$ cat src/rtl/uart_engine_pkg.sv
// uart_engine_pkg: shared FSM states, mode constants and counter-width helper for the UART operand engine
package uart_engine_pkg;
   typedef enum logic {S_RX, S_TX} state_t;
   localparam int MODE_SUM = 0;
   localparam int MODE_DOT = 1;
   function automatic int cnt_w(input int n);
      return (n <= 1) ? 1 : $clog2(n);
   endfunction
endpackage

$ cat src/rtl/uart_operand_assembler.sv
// uart_operand_assembler: gathers OPERAND_BYTES little-endian bytes and presents the operand on its final byte
module uart_operand_assembler
   import uart_engine_pkg::*;
#(
   parameter int OPERAND_BYTES = 1
) (
   input  logic                       clk,
   input  logic                       rst,
   input  logic                       clear,
   input  logic                       in_valid,
   input  logic [7:0]                 in_data,
   output logic [8*OPERAND_BYTES-1:0] operand,
   output logic                       operand_valid
);
   localparam int BW = cnt_w(OPERAND_BYTES);
   logic [BW-1:0] byte_idx;
   logic [8*OPERAND_BYTES-1:0] shreg;
   assign operand_valid = in_valid && byte_idx == BW'(OPERAND_BYTES - 1);
   always_comb begin
      operand = shreg;
      operand[8*byte_idx +: 8] = in_data;
   end
   always_ff @(posedge clk)
      if (rst || clear) begin
         byte_idx <= '0;
         shreg <= '0;
      end else if (in_valid) begin
         shreg[8*byte_idx +: 8] <= in_data;
         byte_idx <= operand_valid ? '0 : byte_idx + 1'b1;
      end
endmodule

$ cat src/rtl/uart_operand_engine.sv
// uart_operand_engine: UART byte-stream sum/dot-product engine; optional inter-byte timeout via UART_ENGINE_TIMEOUT_EN
module uart_operand_engine
   import uart_engine_pkg::*;
#(
   parameter int OPERAND_BYTES  = 1,
   parameter int NUM_OPERANDS   = 2,
   parameter int RESULT_BYTES   = 1,
   parameter int MODE           = 0,
   parameter int TIMEOUT_CYCLES = 1000000
) (
   input  logic       clk,
   input  logic       rst,
   input  logic       rx_valid,
   input  logic [7:0] rx_data,
   input  logic       rx_err,
   output logic       tx_valid,
   output logic [7:0] tx_data,
   input  logic       tx_ready,
   output logic [7:0] led,
   output logic       busy,
   output logic       done,
   output logic       frame_err,
   output logic       overrun
);
   localparam int ACC_W = 8 * RESULT_BYTES;
   localparam int OW    = 8 * OPERAND_BYTES;
   localparam int NW    = cnt_w(NUM_OPERANDS);
   localparam int TW    = cnt_w(RESULT_BYTES);
   if (OPERAND_BYTES < 1 || OPERAND_BYTES > 4 || NUM_OPERANDS < 2 || TIMEOUT_CYCLES < 1 ||
       (MODE == MODE_DOT && NUM_OPERANDS % 2 != 0)) begin : g_bad_cfg
      $error("uart_operand_engine: unsupported parameter combination");
   end
   state_t state, state_nxt;
   logic [ACC_W-1:0] acc, acc_nxt, prod, contrib;
   logic [OW-1:0] hold, operand;
   logic [NW-1:0] op_cnt;
   logic [TW-1:0] tx_idx;
   logic accept, rx_bad, discard, timeout, operand_valid, last_op, frame_end, tx_fire, tx_last;
   assign accept    = state == S_RX && rx_valid && !rx_err;
   assign rx_bad    = state == S_RX && rx_valid && rx_err;
   assign discard   = rx_bad || timeout;
   assign last_op   = op_cnt == NW'(NUM_OPERANDS - 1);
   assign frame_end = operand_valid && last_op;
   assign tx_valid  = state == S_TX;
   assign busy      = state == S_TX;
   assign tx_data   = tx_valid ? acc[8*tx_idx +: 8] : 8'h00;
   assign tx_fire   = tx_valid && tx_ready;
   assign tx_last   = tx_fire && tx_idx == TW'(RESULT_BYTES - 1);
   // products are formed at accumulator width, so overflow wraps modulo 2^ACC_W
   assign prod      = ACC_W'(hold) * ACC_W'(operand);
   assign contrib   = MODE == MODE_DOT ? (op_cnt[0] ? prod : '0) : ACC_W'(operand);
   assign acc_nxt   = acc + contrib;
   uart_operand_assembler #(.OPERAND_BYTES(OPERAND_BYTES)) u_asm (
      .clk(clk),
      .rst(rst),
      .clear(discard || frame_end),
      .in_valid(accept),
      .in_data(rx_data),
      .operand(operand),
      .operand_valid(operand_valid)
   );
`ifdef UART_ENGINE_TIMEOUT_EN
   localparam int TOW = cnt_w(TIMEOUT_CYCLES);
   logic pending;
   logic [TOW-1:0] to_cnt;
   // a byte arriving on the expiry cycle wins over the timeout
   assign timeout = pending && !rx_valid && to_cnt == TOW'(TIMEOUT_CYCLES - 1);
   always_ff @(posedge clk)
      if (rst || discard || frame_end) begin
         pending <= 1'b0;
         to_cnt <= '0;
      end else if (accept) begin
         pending <= 1'b1;
         to_cnt <= '0;
      end else if (pending) begin
         to_cnt <= to_cnt + 1'b1;
      end
`else
   assign timeout = 1'b0;
`endif
   always_ff @(posedge clk)
      state <= rst ? S_RX : state_nxt;
   always_comb
      state_nxt = (state == S_RX && frame_end) ? S_TX : tx_last ? S_RX : state;
   always_ff @(posedge clk)
      if (rst) begin
         acc <= '0;
         hold <= '0;
         op_cnt <= '0;
         tx_idx <= '0;
         led <= '0;
         done <= 1'b0;
         frame_err <= 1'b0;
         overrun <= 1'b0;
      end else begin
         done <= tx_last;
         frame_err <= discard;
         overrun <= state == S_TX && rx_valid;
         if (discard || tx_last) begin
            acc <= '0;
            hold <= '0;
            op_cnt <= '0;
         end else if (operand_valid) begin
            acc <= acc_nxt;
            if (MODE == MODE_DOT && !op_cnt[0]) hold <= operand;
            op_cnt <= last_op ? '0 : op_cnt + 1'b1;
         end
         if (accept) led <= frame_end ? acc_nxt[7:0] : rx_data;
         if (frame_end) tx_idx <= '0;
         else if (tx_fire) tx_idx <= tx_idx + 1'b1;
      end
endmodule

$ cat config.mk
export PLATFORM = asap7
export DESIGN_NAME = uart_operand_engine
export DESIGN_NICKNAME = d
export VERILOG_FILES = /design/src/rtl/uart_engine_pkg.sv /design/src/rtl/uart_operand_assembler.sv /design/src/rtl/uart_operand_engine.sv
export SDC_FILE = /design/constraint.sdc
export NUM_CORES = 1
export LEC_CHECK = 0
export BUFFER_PORTS_ARGS = -buffer_cell BUFx2_ASAP7_75t_R
export CORE_ASPECT_RATIO = 1.2
export CORE_MARGIN = 1.2
export CORE_UTILIZATION = 51
export CORNER = TC
export CTS_BUF_LIST = BUFx8_ASAP7_75t_R
export DETAILED_ROUTE_END_ITERATION = 7
export GPL_ROUTABILITY_DRIVEN = 0
export GPL_TIMING_DRIVEN = 0
export PLACE_DENSITY = 0.78
export SKIP_CTS_REPAIR_TIMING = 1
export SYNTH_ARGS = -nofsm -noshare
export SYNTH_HDL_FRONTEND = slang
export SYNTH_SLANG_ARGS = --single-unit
export TNS_END_PERCENT = 100
$ cat constraint.sdc
# times in ps, capacitances in fF
create_clock -name clk -period 860 [get_ports clk]
set_clock_uncertainty 20 [all_clocks]
set_input_delay 86 -clock clk [delete_from_list [all_inputs] [get_ports clk]]
set_output_delay 86 -clock clk [all_outputs]
set_load 2 [all_outputs]
==> key figures <==
Placed design
  – Port-buffer cells: 33
  – Pre-CTS setup slack: 490 ps
  – DP HPWL: 436 µm
  – Placed Cells: 327
  – Area after DPL: 33.0 µm²

GRT
  – Largest net degree at the start of global routing: 11
  – First-pass GRT wire length: 939 µm
  – Grt ovf: 0
  – Tot GR Track Use: 7.47%
  – Vias in the first global route: 2,047

Timing
  – TNS Setup: 0 ps
  – RSZ-0062 raised after global routing: no
  – Setup Viol. Count Final: 0
  – Tcrit/Tclk final: 42.2%
  – Slew Viols, Final: 0
  – Setup WS post-layout: 497 ps
  – Post-layout min period: 363 ps
  – Max-slew headroom: 79.1%
  – WHS: 34.9 ps
  – Least-Margin Pin Slew: 66.9 ps
  – Fmax achieved: 2760 MHz
  – Hold Vio Cnt, Final: 0

Synthesis
  – Synth area leaders: DFFHQNx1 31%, NAND2x1 6.1%, NOR2x1 5.5%, AO21x1 5.2%, AND2x2 4.5%
  – Mapped Area: 28.9 µm²
  – Share of the yosys chip area belonging to registers: 31.3%
  – Synth warnings: 1
  – Most numerous cell in the Yosys netlist: DFFHQNx1
  – Synth cell types: 34
  – Primary FF master, synth: DFFHQNx1
  – Syn nets: 250
  – Syn Area/Cell: 0.122 µm²
  – Leading area contributor after synthesis: DFFHQNx1
  – Synthesized flop and latch total: 31
  – Share of synthesized flip-flops with an asynchronous set or reset: 0%
  – Synth top area share: 31.3%
  – Syn Inst Count: 236
  – Post-synth top cells: 31 x DFFHQNx1, 27 x INVx1, 20 x NAND2x1, 18 x NOR2x1, 17 x AO21x1

Floorplanning
  – Die width: 9.27 µm
  – Vert. Die Dim: 10.6 µm
  – Core Region: 53.3 µm²
  – Io pins: 34
  – Initial Util: 54.2%
  – Row Count: 29
  – DIE AREA: 98.6 µm²

Critical path
  – Slowest cell on crit path: DFFHQNx1
  – R2R Path End: led[4]
  – CP max stage delay: 54 ps
  – Reg2Reg Depth: 10
  – Critical path depth: 10
  – Worst Path Max Fanout: 10
  – Crit-path cells: BUFx6f, BUFx12f, NOR2x1, OR2x2, FAx1, AO32x1, OA21x2, XNOR2x2, NOR2x1, OA21x2
  – Worst setup SP type: flop
  – Worst r2r src: u_asm.byte_idx
  – WP data arrival: 378 ps
  – Flop2flop setup slack: 497 ps
  – Top cell family by delay on the critical path: compound AO/OA/AOI/OAI gates
  – Critical path class: flop to flop
  – Critical Path RT: 875 ps
  – WP buf/inv: 2
  – CP Capture Type: flop

Detailed routing
  – DR vias/cell: 6.41
  – DR iter-0 viols: 52
  – Final WL: 571 µm
  – Post-DRT Antenna Nets: 0
  – Pre-antenna DRT Iters: 3
  – Remaining DRCs: 0
  – Vias: 2,149
  – Average wire per standard cell: 1.70 µm

Pwr
  – Total power draw: 0.113 mW
  – Leakage Power: 30.8 nW
  – Peak supply drop: 0.000718 V
  – Power Density: 3300 nW/µm²

Worst hold path
  – HP Start: rst
  – Hold Path End: busy
  – Hold Path Stages: 2
  – HP Class: primary input to flop

Final layout
  – Nets: 290
  – Sequential Area: 9.04 µm²
  – Footprint of the multi-input gates: 17.7 µm²
  – Fin area: 34.2 µm²
  – ANT cells: 0
  – Area grow syn2layout: 18.6%
  – Share of cells above drive strength 1: 41.9%
  – Non-filler cells, final: 335
  – Finished Core Util: 64.3%
  – Final-layout fill cell count: 283

Clocking
  – Clock sink total: 31
  – CTS root buf: BUFx8
  – CTS Buffer Depth: 2
  – CTS H-Tree Depth: 2
  – Reg clk slew, reported paths: 14 ps
  – Clock Latency Late Sink: 47 ps
  – CTS tree: done
  – Total CTS buffers: 5

Job
  – Max-Cap Viols: 0

Outcome
  – Status: completed
==> where the power goes <==
| group | internal [mW] | switching (mW) |
|---|---|---|
| sequential | 0.0458 | 0.00172 |
| clock | 0.0277 | 0.0153 |
| combinational | 0.0108 | 0.0116 |
| total | 0.0843 | 0.0287 |
==> cells by family after synthesis <==
| kind of cell | synth area share [%] |
|---|---|
| XOR/XNOR | 5.00 |
| AO/OA/AOI/OAI | 23.3 |
| adder cells (fa/ha/maj) | 2.07 |
| AND/OR/NAND/NOR | 30.8 |
| flip-flops | 31.3 |
| buffers and inverters | 7.53 |
==> sequential cells by signal, summed over array words and instances (netlist names) <==
name,cells
acc,8
busy,1
done,1
frame_err,1
last_op,1
led,8
overrun,1
tx_idx,1
u_asm.byte_idx,1
u_asm.shreg,8
==> layer usage <==
layer / vias up / share of wire (%) / wire length (µm) / track usage (%)
M6: 0 / 0 / 0 / 0
M2: 1136 / 38 / 219 / 15.4
M5: 0 / 3.7 / 21 / 2.89
M4: 26 / 7.9 / 45 / 2.04
M3: 113 / 50 / 284 / 15.9
M1: 874 / - / - / -
M7: - / 0 / 0 / 0
==> area by class of cell <==
class / instances / area share [%]
Clock buffer: 7 / 3.58
Buffer: 10 / 2.90
Clock inverter: 1 / 0.128
Multi-Input combinational cell: 168 / 51.6
Sequential cell: 31 / 26.4
Timing Repair Buffer: 33 / 7.03
Tap cell: 58 / 4.94
Inverter: 27 / 3.45
==> layout by cell type, fill, tap and decap left out, types with 3 or more instances in the layout <==
cell type / n
OAI21x1: 5
AO22x1: 4
OA211x2: 11
BUFx2: 41
XNOR2x2: 6
MAJx2: 3
OR2x2: 8
NOR2x1: 18
OR4x1: 3
NAND3x1: 4
OR3x1: 12
AND2x2: 15
AOI21x1: 4
DFFHQNx1: 31
BUFx8: 7
AND3x1: 10
NAND2x1: 20
XOR2x2: 3
OA21x2: 12
AO21x1: 17
INVx1: 28
==> worst max path at each step <==
stage                         startpoint      to  slack, ps
after floorplan           u_asm.byte_idx  led[6]        519
after global placement        rx_data[1]  led[4]        494
after detailed placement      rx_data[1]  led[4]        490
after CTS                 u_asm.byte_idx  led[4]        498
after global routing      u_asm.byte_idx  led[4]        486
final                     u_asm.byte_idx  led[4]        497
Power figures use the tool's default switching activity.
